**config.mk**
```make
export PLATFORM = ihp-sg13g2
export DESIGN_NAME = mod_counter_div_flat
export DESIGN_NICKNAME = d
export VERILOG_FILES = /design/src/rtl/mod_counter_div_if.sv /design/src/rtl/mod_counter_div.sv /design/src/flat_wrapper.sv
export SDC_FILE = /design/constraint.sdc
export NUM_CORES = 1
export LEC_CHECK = 0
export BUFFER_PORTS_ARGS = -buffer_cell sg13g2_buf_4
export CAP_MARGIN = 20
export CORE_AREA = 22 22 85 88
export CTS_BUF_LIST = sg13g2_buf_2 sg13g2_buf_4 sg13g2_buf_8
export CTS_CLUSTER_DIAMETER = 40
export CTS_CLUSTER_SIZE = 5
export DETAILED_ROUTE_END_ITERATION = 10
export DIE_AREA = 0 0 107 110
export HOLD_SLACK_MARGIN = 0.15
export RECOVER_POWER = 50
export SYNTH_ARGS = -nofsm -noshare
export SYNTH_HDL_FRONTEND = slang
export SYNTH_SLANG_ARGS = --single-unit
```
**constraint.sdc**
```tcl
create_clock -name clk -period 1 [get_ports clk]
set_input_delay 0.05 -clock clk [delete_from_list [all_inputs] [get_ports clk]]
set_output_delay 0.05 -clock clk [all_outputs]
set_load 0.02 [all_outputs]
```
**src/rtl/mod_counter_div_if.sv**
```systemverilog
// Control and status bundle for one modulo counter/divider stage.
// master drives the controls; slave is the counter itself.
interface mod_counter_div_if #(
    parameter int unsigned WIDTH = 4
);
    logic             ce;
    logic             cin;
    logic             up_dn;
    logic             load;
    logic [WIDTH-1:0] load_val;
    logic [WIDTH-1:0] count;
    logic             tc;
    logic             cout;
    logic             div_out;

    modport master (
        output ce, cin, up_dn, load, load_val,
        input  count, tc, cout, div_out
    );

    modport slave (
        input  ce, cin, up_dn, load, load_val,
        output count, tc, cout, div_out
    );
endinterface

```
**src/rtl/mod_counter_div.sv**
```systemverilog
// Cascadable up/down modulo-MODULUS counter with load and a 50% duty divided clock output.
// Chain stages by feeding cout into the next stage's cin with a shared ce.
module mod_counter_div #(
    parameter int unsigned WIDTH   = 4,
    parameter int unsigned MODULUS = 10
) (
    input logic               clk,
    input logic               reset,
    mod_counter_div_if.slave  bus
);

    if (MODULUS < 2 || MODULUS > (1 << WIDTH)) begin : g_bad_modulus
        $error("mod_counter_div: MODULUS must satisfy 2 <= MODULUS <= 2**WIDTH");
    end

    localparam logic [WIDTH-1:0] MaxVal = WIDTH'(MODULUS - 1);

    logic [WIDTH-1:0] count_q, count_d;
    logic             div_q, div_d;
    logic             adv;
    logic             tc;
    logic             wrap;

    assign adv  = bus.ce & bus.cin;
    assign tc   = bus.up_dn ? (count_q == MaxVal) : (count_q == '0);
    assign wrap = tc & adv;

    always_comb begin
        count_d = count_q;
        if (bus.load) begin
            // Out-of-range loads clamp so the count can never leave 0..MODULUS-1.
            count_d = (bus.load_val > MaxVal) ? MaxVal : bus.load_val;
        end else if (adv) begin
            if (bus.up_dn) begin
                count_d = tc ? '0 : count_q + 1'b1;
            end else begin
                count_d = tc ? MaxVal : count_q - 1'b1;
            end
        end
    end

    // A load overrides the advance, so it must not count as a wrap.
    assign div_d = div_q ^ (wrap & ~bus.load);

    always_ff @(posedge clk) begin
        if (reset) begin
            count_q <= '0;
            div_q   <= 1'b0;
        end else begin
            count_q <= count_d;
            div_q   <= div_d;
        end
    end

    assign bus.count   = count_q;
    assign bus.tc      = tc;
    assign bus.cout    = wrap;
    assign bus.div_out = div_q;

endmodule

```
**src/flat_wrapper.sv**
```systemverilog
// flat-port wrapper written by rule: the top's interface ports become plain ports
module mod_counter_div_flat 
#(
    parameter int unsigned WIDTH   = 4,
    parameter int unsigned MODULUS = 10
)
  (clk, reset, bus_ce, bus_cin, bus_up_dn, bus_load, bus_load_val, bus_count, bus_tc, bus_cout, bus_div_out);
  mod_counter_div_if #(.WIDTH(WIDTH)) bus_i ();
  input logic clk;
  input logic reset;
  input wire logic [$bits(bus_i.ce)-1:0] bus_ce;
  input wire logic [$bits(bus_i.cin)-1:0] bus_cin;
  input wire logic [$bits(bus_i.up_dn)-1:0] bus_up_dn;
  input wire logic [$bits(bus_i.load)-1:0] bus_load;
  input wire logic [$bits(bus_i.load_val)-1:0] bus_load_val;
  output wire logic [$bits(bus_i.count)-1:0] bus_count;
  output wire logic [$bits(bus_i.tc)-1:0] bus_tc;
  output wire logic [$bits(bus_i.cout)-1:0] bus_cout;
  output wire logic [$bits(bus_i.div_out)-1:0] bus_div_out;
  assign bus_i.ce = bus_ce;
  assign bus_i.cin = bus_cin;
  assign bus_i.up_dn = bus_up_dn;
  assign bus_i.load = bus_load;
  assign bus_i.load_val = bus_load_val;
  assign bus_count = bus_i.count;
  assign bus_tc = bus_i.tc;
  assign bus_cout = bus_i.cout;
  assign bus_div_out = bus_i.div_out;
  mod_counter_div #(.WIDTH(WIDTH), .MODULUS(MODULUS)) u_core (.clk(clk), .reset(reset), .bus(bus_i));
endmodule
```
# [After elaboration in Yosys (flattened, before gate mapping)]
# Cells that the tools add are included.
# W data, S select, Z words.
[op_classes] reduce_logical=2 magnitude_cmp=1 n_mux=7 n_eq_ne=1 n_bitwise=5 addsub=2
[op_table] cell="$mux W4" count=6
[op_table] cell="$add A4 B1 Y4 const B" count=1
[op_table] cell="$eq A4 B4 Y1 const B" count=1
[op_table] cell="$gt A4 B4 Y1 const B" count=1
[op_table] cell="$logic_not A4 Y1" count=1
[op_table] cell="$sub A4 B1 Y4 const B" count=1
[op_table] cell="$and A1 B1 Y1" count=3
[op_table] cell="$reduce_bool A2 Y1" count=1
[op_table] cell="$mux W1" count=1
[op_table] cell="$not A1 Y1" count=1
[op_table] cell="$xor A1 B1 Y1" count=1
[word_totals] regBits=5 inputBits=10

# [Depth between registers and ports, before layout]
# Gate-level depths: netlist (run 1).
[logic_depth] ltp_word=6 depth_mapped=5 mapped_depth_nobuf=4

# [Worst setup path before layout (run 1)]
# Ideal clock, no wire load.
[synth_timing] path_type="reg2reg" start="register u_core.count_q[0], in the netlist u_core.bus.count[0]" end="register u_core.div_q, in the netlist u_core.bus.div_out" setup_time_ns=0.120 setup_slack_ns=0.093 period_less_slack_ns=0.907 t_required_ns=0.880 n_path_buf=1 arrival_ns=0.787 stages_incl_launch_ff=6 path_cell_list="dfrbpq_1 > buf_8 > and3_1 > o21ai_1 > or3_1 > a21oi_2"
[synth_via] elab_chain_cells=5
[synth_lines] item="start: declaration" line_no="mod_counter_div.sv:18" rtl="logic [WIDTH-1:0] count_q, count_d;"
[synth_lines] item="start signal: assignment" line_no="mod_counter_div.sv:50" rtl="count_q <= count_d;"
[synth_lines] item="$eq A4 B4 Y1 or $logic_not A4 Y1 (tied branches)" line_no="mod_counter_div.sv:25" rtl="assign tc = bus.up_dn ? (count_q == MaxVal) : (count_q == '0);"
[synth_lines] item="$mux W1 (*)" line_no="mod_counter_div.sv:25"
[synth_lines] item="$and A1 B1 Y1 (*)" line_no="mod_counter_div.sv:26" rtl="assign wrap = tc & adv;"
[synth_lines] item="$and A1 B1 Y1 (*)" line_no="mod_counter_div.sv:43" rtl="assign div_d = div_q ^ (wrap & ~bus.load);"
[synth_lines] item="$xor A1 B1 Y1 (*)" line_no="mod_counter_div.sv:43"
[synth_lines] item="end signal: assignment" line_no="mod_counter_div.sv:51" rtl="div_q <= div_d;"
[synth_lines] item="end: declaration" line_no="mod_counter_div.sv:19" rtl="logic div_q, div_d;"
# Mark *: on every way between the ends. The rest lies on a longest branch, timed or not.
# A chain may end at the register's enable or synchronous reset.

# [Final worst setup path (run 1)]
[layout_timing] start="register u_core.count_q[0], in the netlist u_core.bus.count[0]" end="output port bus_cout"
[layout_via] elab_chain_cells=3
[layout_lines] item="$eq A4 B4 Y1 or $logic_not A4 Y1 (tied branches)" line_no="mod_counter_div.sv:25"
[layout_lines] item="$mux W1 (*)" line_no="mod_counter_div.sv:25"
[layout_lines] item="$and A1 B1 Y1 (*)" line_no="mod_counter_div.sv:26"
[layout_lines] item="end: declaration" line_no="flat_wrapper.sv:18" rtl="output wire logic [$bits(bus_i.cout)-1:0] bus_cout;"
# Marks and branches as above.

==> results.sh, run 1 <==
export IMPL_first_global_vias=458
export IMPL_grt_usage_pct=2.17
export IMPL_powerDensity_mw_per_mm2=498
export IMPL_drv_fanout=0
export IMPL_worst_slew_pin_slew_ns=0.191
export IMPL_synth_comb_area_leader="simple AND/OR/NAND/NOR gates"
export IMPL_drive_gt1_share_pct=24.1
export IMPL_maxCapViolations=0
export IMPL_place_gp_congestion=0.510
export IMPL_syn_area_um2=780
export IMPL_rr_endpoint="u_core.bus.div_out"
export IMPL_via_per_inst=5.30
export IMPL_finalHoldViolations=0
export IMPL_antenna_found_initial=0
export IMPL_cts_sinks=5
export IMPL_yosysSeqAreaShare_pct=31.4
export IMPL_ys_warn_count=1
export IMPL_drt_pass1_iter_count=3
export IMPL_synth_cell_types=25
export IMPL_p_leak_nw=184
export IMPL_utilization_pct=27.5
export IMPL_synth_compound_area_share_pct=21.6
export IMPL_layout_nets=98
export IMPL_wirelength_metal2_mm=1.05
export IMPL_fin_worst_skew_ns=0.00856
export IMPL_reg2reg_slack_ns=0.08
export IMPL_criticalPathCategory="reg2out"
export IMPL_crit_end="bus_cout"
export IMPL_root_buffer="buf_2"
export IMPL_finalCriticalPeriod_ns=0.932
export IMPL_portBuffers=16
export IMPL_synth_seq_cells=5
export IMPL_wl_metal3_um=778
export IMPL_ir_drop_mv=2.33
export IMPL_final_common_cell="buf_4"
export IMPL_hpwl_mm=1.54
export IMPL_synth_mux_area_fraction_pct=0
export IMPL_vias=461
export IMPL_setup_violations=0
export IMPL_crit_path_start_kind="flop"
export IMPL_taps=0
export IMPL_rsz0062_at_grt="no"
export IMPL_reg2reg_depth=6
export IMPL_antenna_left=0
export IMPL_critPathArrivalTime_ns=0.88
export IMPL_avgSynthCellArea_um2=13.9
export IMPL_n_fill_cell=301
export IMPL_dp_cells=79
export IMPL_stdcell_count=87
export IMPL_wl_mm=1.82
export IMPL_period_share_pct=93.2
export IMPL_drt_iter0_drc=25
export IMPL_clk_path_buf_depth=2
export IMPL_required_ns=0.95
export IMPL_critPathMaxFanout=8
export IMPL_slew_viol_final=0
export IMPL_wl_metal4_um=0
export IMPL_ios=17
export IMPL_status="completed"
export IMPL_fin_hold_ws_ns=0.155
export IMPL_core_area_mm2=0.00404
export IMPL_relSlewSlack_pct=92.4
export IMPL_synthXorXnorAreaFrac_pct=5.58
export IMPL_r2r_start="u_core.bus.count[0]"
export IMPL_drcViolationCount=0
export IMPL_diodes=0
export IMPL_mostFrequentLayoutCells="buf_4 (12), buf_1 (8)"
export IMPL_die_y_um=110
export IMPL_synthToLayoutAreaGrowth_pct=42.3
export IMPL_wire_per_inst_um=21.0
export IMPL_grt_pass1_wl_mm=2.82
export IMPL_crit_path_end_kind="output port"
export IMPL_crit_path_start="u_core.bus.count[0]"
export IMPL_cts_buffers=3
export IMPL_clock_latency_ns=0.15
export IMPL_power_uw=553
export IMPL_overflow=0
export IMPL_hold_path_class="in2reg"
export IMPL_die_x_um=107
export IMPL_fin_setup_tns_ns=0
export IMPL_h_tree_depth=1
export IMPL_dieArea_mm2=0.0118
export IMPL_initial_utilization_pct=19.3
export IMPL_clk_pin_slew_worst_paths_ns=0.03
export IMPL_grt_max_degree=9
export IMPL_syn_inst=56
export IMPL_placementRows=17
export IMPL_max_freq_mhz=1070
export IMPL_cts_tree="done"
export IMPL_yosys_area_share_simple_pct=34.7
-- state kept, by name, summed over array words and instances (netlist names) --
register	count
u_core.bus.count	4
u_core.bus.div_out	1
-- logic make-up after synthesis --
group,Yosys count
xor gates and xnor gates,3
DFF,5
AOI/OAI and AO/OA,14
buffers and inverters,5
and+or+nand+nor,28
other,1
-- cells in the mapped netlist (all sizes together) --
library cell  instances  share of area [%]
a21oi                 2                3.0
nor4                  1                1.4
a22oi                 1                1.4
nand3                 1                1.2
dfrbpq                5                 31
nand2                 3                3.3
a221oi                5                9.3
o21ai                 4                4.7
nor2b                 4                4.7
inv                   4                2.8
buf                   1                3.0
xor2                  2                3.7
nor2                  5                4.7
a21o                  2                3.3
nand2b                2                2.3
or3                   1                1.6
or2                   2                2.3
xnor2                 1                1.9
and3                  2                3.3
nor3                  5                7.7
tiehi                 1               0.93
and2                  2                2.3
-- per-stage QoR --
stage	worst slack (ns)	area (um2)
2_1_floorplan	0.0928	809
5_1_grt	0.00213	1110
3_5_place_dp	0.0586	1050
3_3_place_gp	0.116	1050
6_report	0.0685	1110
4_1_cts	0.0393	1130
-- routing by layer --
layer   GRT usage (%)  part of all wire, %  up-vias
Metal5              0                    0        -
Metal4              0                    0        0
Metal3           3.28                   43        0
Metal2           5.64                   57      201
Metal1              -                    -      260
-- critical path, cell delays in order (launching register included) --
cell and delay (ns):
dfrbpq_2 0.23, buf_2 0.10, nor3_2 0.08, o21ai_1 0.12, nor2_1 0.09, buf_4 0.11
-- repair_timing --
item / 4_1_cts / 5_1_grt
pin swaps: 1 / 1
setup buffers: 0 / 1
gates resized for setup: 1 / 1
endpoints found under the hold margin: 5 / 0
hold buffers: 3 / 0
setup endpoints to repair: 1 / 1
-- how the worst min path moves through the flow --
stage               startpoint  depth (start not counted)                  end
2_1_floorplan            reset                          1   u_core.bus.div_out
3_5_place_dp             reset                          2   u_core.bus.div_out
6_report              bus_load                          3  u_core.bus.count[0]
4_1_cts               bus_load                          3  u_core.bus.count[0]
5_1_grt        bus_load_val[1]                          3  u_core.bus.count[0]
3_3_place_gp             reset                          2   u_core.bus.div_out
-- layout make-up --
class                           instances  area [um2]  share of cell area, %
Sequential cell                         5         247                   22.2
Inverter                                4        21.8                   1.96
Clock buffer                            3        27.2                   2.45
Multi-Input combinational cell         45         483                   43.5
Timing Repair Buffer                   24         290                   26.1
Tie cell                                5        36.3                   3.27
Clock inverter                          1        5.44                  0.490
-- power by group --
part	total, mW	switching (mW)	internal [mW]
registers	0.302	0.0152	0.287
logic	0.136	0.0633	0.0722
clock network	0.116	0.0538	0.0619
total	0.553	0.132	0.421
(Power assumes the default switching activity.)
==> run 2, diff against run 1 <==
Settings changed: CORE_AREA 22 22 85 88 to 18 18 81 84, DIE_AREA 0 0 107 110 to 0 0 99 102.
Clock period 1 ns to 0.8 ns, I/O delays scaled along.
==> run 2 against run 1 <==
Compared with the run above:
- the flow now finishes with violations (negative setup slack)
- cell count increased by 13%
- combinational power rose by 59%
- cell area up 15%
- utilization up 4.3 points
- clock power is 24% higher
- via count is 14% higher
- sequential power rose by 25%
- largest power group unchanged
==> results.sh, run 2 (synthesized netlist as in run 1, its figures left out) <==
export IMPL_status="finished with violations"
export IMPL_violations="negative setup slack"
export IMPL_worst_slew_pin_slew_ns=0.151
export IMPL_criticalPathCategory="reg2reg"
export IMPL_wl_mm=1.97
export IMPL_critPathMaxFanout=5
export IMPL_required_ns=0.83
export IMPL_fin_worst_skew_ns=0.00448
export IMPL_drt_pass1_iter_count=4
export IMPL_grt_pass1_wl_mm=3.25
export IMPL_clk_path_buf_depth=2
export IMPL_ios=17
export IMPL_utilization_pct=31.8
export IMPL_via_per_inst=5.38
export IMPL_reg2reg_slack_ns=-0.07
export IMPL_dp_slack_ns=-0.0429
export IMPL_wire_per_inst_um=20.1
export IMPL_drive_gt1_share_pct=31.6
export IMPL_stdcell_count=98
export IMPL_critPathArrivalTime_ns=0.90
export IMPL_clk_pin_slew_worst_paths_ns=0.04
export IMPL_power_uw=736
export IMPL_hpwl_mm=1.55
export IMPL_crit_buf_inv=1
export IMPL_hold_path_class="in2reg"
export IMPL_core_area_mm2=0.00401
export IMPL_powerDensity_mw_per_mm2=577
export IMPL_crit_chain="buf_8 -> nand3_1 -> and2_1 -> nor4_2 -> a21o_1"
export IMPL_synthToLayoutAreaGrowth_pct=63.5
export IMPL_root_buffer="buf_2"
export IMPL_pwr_share_clk_pct=19.6
export IMPL_antenna_found_initial=0
export IMPL_wl_metal4_um=65
export IMPL_relSlewSlack_pct=94.0
export IMPL_switching_share_pct=23.8
export IMPL_place_gp_congestion=0.522
export IMPL_finalHoldViolations=0
export IMPL_vias=527
export IMPL_reg2reg_depth=5
export IMPL_cp_top_family="simple AND/OR/NAND/NOR gates"
export IMPL_finalCriticalPeriod_ns=0.870
export IMPL_diodes=0
export IMPL_clock_latency_ns=0.15
export IMPL_dieArea_mm2=0.0101
export IMPL_placementRows=17
export IMPL_crit_path_start="u_core.bus.count[0]"
export IMPL_cts_tree="done"
export IMPL_cp_depth=5
export IMPL_critPathMaxStageDelay_ns=0.21
export IMPL_layout_nets=109
export IMPL_switching_power_uw=175
export IMPL_die_y_um=102
export IMPL_drt_iter0_drc=78
export IMPL_rr_endpoint="u_core.bus.count[3]"
export IMPL_crit_path_end_kind="flop"
export IMPL_crit_path_start_kind="flop"
export IMPL_setup_violations=6
export IMPL_grt_usage_pct=2.97
export IMPL_comb_power_share_pct=29.4
export IMPL_taps=0
export IMPL_ir_drop_mv=2.74
export IMPL_crit_end="u_core.bus.count[3]"
export IMPL_p_leak_nw=177
export IMPL_antenna_left=0
export IMPL_drv_fanout=0
export IMPL_placed_area_mm2=0.00110
export IMPL_max_freq_mhz=1150
export IMPL_final_common_cell="buf_4"
export IMPL_power_frac_seq_pct=51.0
export IMPL_wl_metal3_um=779
export IMPL_intPower_uw=561
export IMPL_layout_setup_ws_ns=-0.0700
export IMPL_die_x_um=99
export IMPL_largest_register_ffs=4
export IMPL_h_tree_depth=1
export IMPL_cts_sinks=5
export IMPL_first_global_vias=542
export IMPL_final_area_mm2=0.00128
export IMPL_grt_max_degree=9
export IMPL_wirelength_metal2_mm=1.12
export IMPL_period_share_pct=109
export IMPL_initial_utilization_pct=19.5
export IMPL_slew_viol_final=0
export IMPL_maxCapViolations=0
export IMPL_slowest_stage="dfrbpq_2"
export IMPL_r2r_start="u_core.bus.count[0]"
export IMPL_portBuffers=16
export IMPL_dp_cells=84
export IMPL_mostFrequentLayoutCells="buf_4 (15), buf_1 (10), buf_2 (6), dlygate4sd3_1 (6)"
export IMPL_drcViolationCount=0
export IMPL_rsz0062_at_grt="yes"
export IMPL_overflow=0
export IMPL_cts_buffers=3
run 2: changes by cell type in the layout (fill, tap and decap cells not counted):
cell	previous run	this run
buf_1	8	10
buf_2	4	6
buf_4	12	15
buf_8	0	1
dfrbpq_1	4	1
dfrbpq_2	1	4
dlygate4sd3_1	3	6
nor4_1	1	0
nor4_2	0	1
run 2: what timing repair did:
action | CTS | global route
gates resized for setup | 0 | 2
pin swaps | 4 | 3
endpoints found under the hold margin | 5 | 5
setup endpoints to repair | 5 | 6
setup buffers | 3 | 1
gates cloned | 0 | 0
run 2: worst min path at each step:
stage | start | to | slack, ns | depth (start not counted)
after detailed placement | reset | u_core.bus.div_out | 0.20 | 2
after floorplan | reset | u_core.bus.div_out | 0.09 | 1
after CTS | reset | u_core.bus.div_out | 0.04 | 2
after global placement | reset | u_core.bus.div_out | 0.20 | 2
final | bus_load_val[2] | u_core.bus.count[0] | 0.14 | 3
after global routing | bus_load_val[2] | u_core.bus.count[0] | 0.14 | 3
run 2: power groups by stage:
| stage | registers [mW] | clock network [mW] | logic (mW) |
|---|---|---|---|
| final | 0.376 | 0.144 | 0.216 |
| after global placement | 0.382 | 0 | 0.177 |
| after global routing | 0.377 | 0.170 | 0.238 |
| after detailed placement | 0.384 | 0 | 0.178 |
| after CTS | 0.375 | 0.152 | 0.197 |
| after floorplan | 0.389 | 0 | 0.0885 |
run 2: stage by stage:
stage          hold WS (ns)  setup TNS (ns)
2_1_floorplan        0.0899         -0.0767
3_3_place_gp          0.196        -0.00530
3_5_place_dp          0.197         -0.0540
4_1_cts              0.0443          -0.238
5_1_grt               0.144          -0.682
6_report              0.138          -0.272
run 2: worst register-to-register path, stage by stage (launching register included):
cell      delay (ns)
dfrbpq_2        0.21
buf_8           0.08
nand3_1         0.08
and2_1          0.10
nor4_2          0.15
a21o_1          0.14
run 2: layout make-up:
class / instances / area (um2)
fillers: 282 / 2730
repair buffers: 35 / 439
clock buffers: 3 / 27.2
multi-input cells: 45 / 494
clock inverters: 1 / 5.44
tie cells: 5 / 36.3
flip-flops and latches: 5 / 252
inverters: 4 / 21.8
run 2: metal layers:
layer	up-vias	track usage (%)	share of wire (%)
Metal2	235	8.27	57
Metal5	-	0	0
Metal1	282	-	-
Metal3	10	3.90	40
Metal4	0	0.188	3.3
==> run 3, diff against run 2 <==
Settings changed: PLACE_DENSITY set to 0.5, SETUP_SLACK_MARGIN set to 0.1.
==> run 3 against run 2 <==
Compared with the run above:
- the run still ends with negative setup slack unresolved
- total power up 3.6%
- sequential power is essentially flat
- hold slack improved by 0.011 ns
- clock power about the same
- routed wire length up 10%
- count of clock-buffer cells in the layout unchanged
- sequential share of layout area shrank 0.78 points
- cell count is 3.1% higher
- combinational power is 12% higher
- critical path depth unchanged
- sequential cell count unchanged
- critical endpoint is now u_core.bus.count[2]
- largest cell class unchanged
==> results.sh, run 3 (synthesized netlist as in run 1, its figures left out) <==
export IMPL_critPathMaxFanout=4
export IMPL_layout_nets=112
export IMPL_critPathArrivalTime_ns=0.90
export IMPL_worst_slew_pin_slew_ns=0.161
export IMPL_placementRows=17
export IMPL_layout_setup_ws_ns=-0.0814
export IMPL_root_buffer="buf_2"
export IMPL_violations="negative setup slack"
export IMPL_hold_path_class="in2reg"
export IMPL_intPower_uw=577
export IMPL_grt_max_degree=9
export IMPL_ctsHoldBuffers=4
export IMPL_ir_drop_mv=4.05
export IMPL_dp_slack_ns=-0.0281
export IMPL_initial_utilization_pct=19.5
export IMPL_cts_sinks=5
export IMPL_switching_share_pct=24.3
export IMPL_clock_latency_ns=0.14
export IMPL_h_tree_depth=1
export IMPL_finalHoldViolations=0
export IMPL_via_per_inst=5.21
export IMPL_overflow=0
export IMPL_rsz0062_at_grt="yes"
export IMPL_grt_usage_pct=3.24
export IMPL_dp_cells=84
export IMPL_grt_pass1_wl_mm=3.52
export IMPL_mostFrequentLayoutCells="buf_4 (13), buf_2 (10), buf_1 (10)"
export IMPL_largest_register_ffs=4
export IMPL_fin_worst_skew_ns=0.00241
export IMPL_ios=17
export IMPL_diodes=0
export IMPL_stdcell_count=101
export IMPL_synthToLayoutAreaGrowth_pct=70.2
export IMPL_antenna_found_initial=0
export IMPL_maxCapViolations=0
export IMPL_powerDensity_mw_per_mm2=574
export IMPL_switching_power_uw=185
export IMPL_comb_power_share_pct=31.7
export IMPL_hpwl_mm=1.67
export IMPL_fin_setup_tns_ns=-0.351
export IMPL_cts_tree="done"
export IMPL_drive_gt1_share_pct=37.6
export IMPL_place_gp_congestion=0.436
export IMPL_final_common_cell="buf_4"
export IMPL_crit_path_start_kind="flop"
export IMPL_clk_path_buf_depth=2
export IMPL_taps=0
export IMPL_fin_hold_ws_ns=0.149
export IMPL_vias=526
export IMPL_drcViolationCount=0
export IMPL_period_share_pct=110
export IMPL_required_ns=0.82
export IMPL_n_fill_cell=277
export IMPL_cts_buffers=3
export IMPL_p_leak_nw=177
export IMPL_crit_path_end_kind="flop"
export IMPL_wire_per_inst_um=21.5
export IMPL_max_freq_mhz=1130
export IMPL_drt_iter0_drc=29
export IMPL_dieArea_mm2=0.0101
export IMPL_drv_fanout=0
export IMPL_relSlewSlack_pct=93.6
export IMPL_clk_pin_slew_worst_paths_ns=0.04
export IMPL_criticalPathCategory="reg2reg"
export IMPL_first_global_vias=556
export IMPL_setup_violations=6
export IMPL_core_area_mm2=0.00401
export IMPL_slew_viol_final=0
export IMPL_die_y_um=102
export IMPL_portBuffers=16
export IMPL_status="finished with violations"
export IMPL_wl_mm=2.17
export IMPL_drt_pass1_iter_count=7
export IMPL_finalCriticalPeriod_ns=0.881
export IMPL_pwr_share_clk_pct=19.1
export IMPL_power_frac_seq_pct=49.1
export IMPL_antenna_left=0
export IMPL_die_x_um=99
-- run 3: changes by cell type in the layout (fill, tap and decap cells not counted), sizes merged --
cell / delta
buf: +5
dlygate4sd3: -2
-- run 3: final cells by class --
type / count / area [um2] / area share, %
clock buffers: 3 / 27.2 / 2.05
clock inverters: 1 / 5.44 / 0.410
inverters: 4 / 21.8 / 1.64
multi-input cells: 45 / 501 / 37.7
flip-flops and latches: 5 / 252 / 19.0
tie cells: 5 / 36.3 / 2.73
repair buffers: 38 / 484 / 36.5
-- run 3: metrics by stage --
stage	instance area [um2]	utilization, %	total power, mW
after floorplan	827	-	0.477
after global placement	1100	27.5	0.563
after detailed placement	1100	27.5	0.564
after CTS	1310	32.8	0.759
after global routing	1330	33.1	0.807
final	1330	33.1	0.762
-- run 3: power groups by stage --
stage	Sequential (mW)	Combinational (mW)	Clock (mW)
finish	0.375	0.242	0.146
global route	0.377	0.263	0.167
CTS	0.374	0.234	0.151
detailed placement	0.384	0.180	0
global placement	0.383	0.179	0
floorplan	0.389	0.0884	0
-- run 3: critical path, stage by stage (launching register included) --
cell and delay [ns]:
dfrbpq_2 0.21, buf_8 0.08, nand3_1 0.10, buf_2 0.11, a221oi_1 0.15, a221oi_1 0.09
-- run 3: path summary, 6_finish.rpt --
kind	slack (ns)	cells after the start	from	to
min reg2reg	0.34	2	u_core.bus.div_out	u_core.bus.div_out
min	0.15	3	reset	u_core.bus.count[3]
max	-0.08	5	u_core.bus.count[0]	u_core.bus.count[2]
max reg2reg	-0.08	5	u_core.bus.count[0]	u_core.bus.count[2]
-- run 3: timing repair --
action | in CTS | in global routing
pin swaps | 6 | 3
resized for setup | 8 | 4
setup buffers | 9 | 0
endpoints found under the hold margin | 5 | 1
setup endpoints to repair | 7 | 8
-- run 3: per-layer routing --
layer / routed length [um] / global-route usage [%]
Metal2: 1350 / 9.21
Metal3: 791 / 4.27
Metal4: 31 / 0
Metal5: 0 / 0
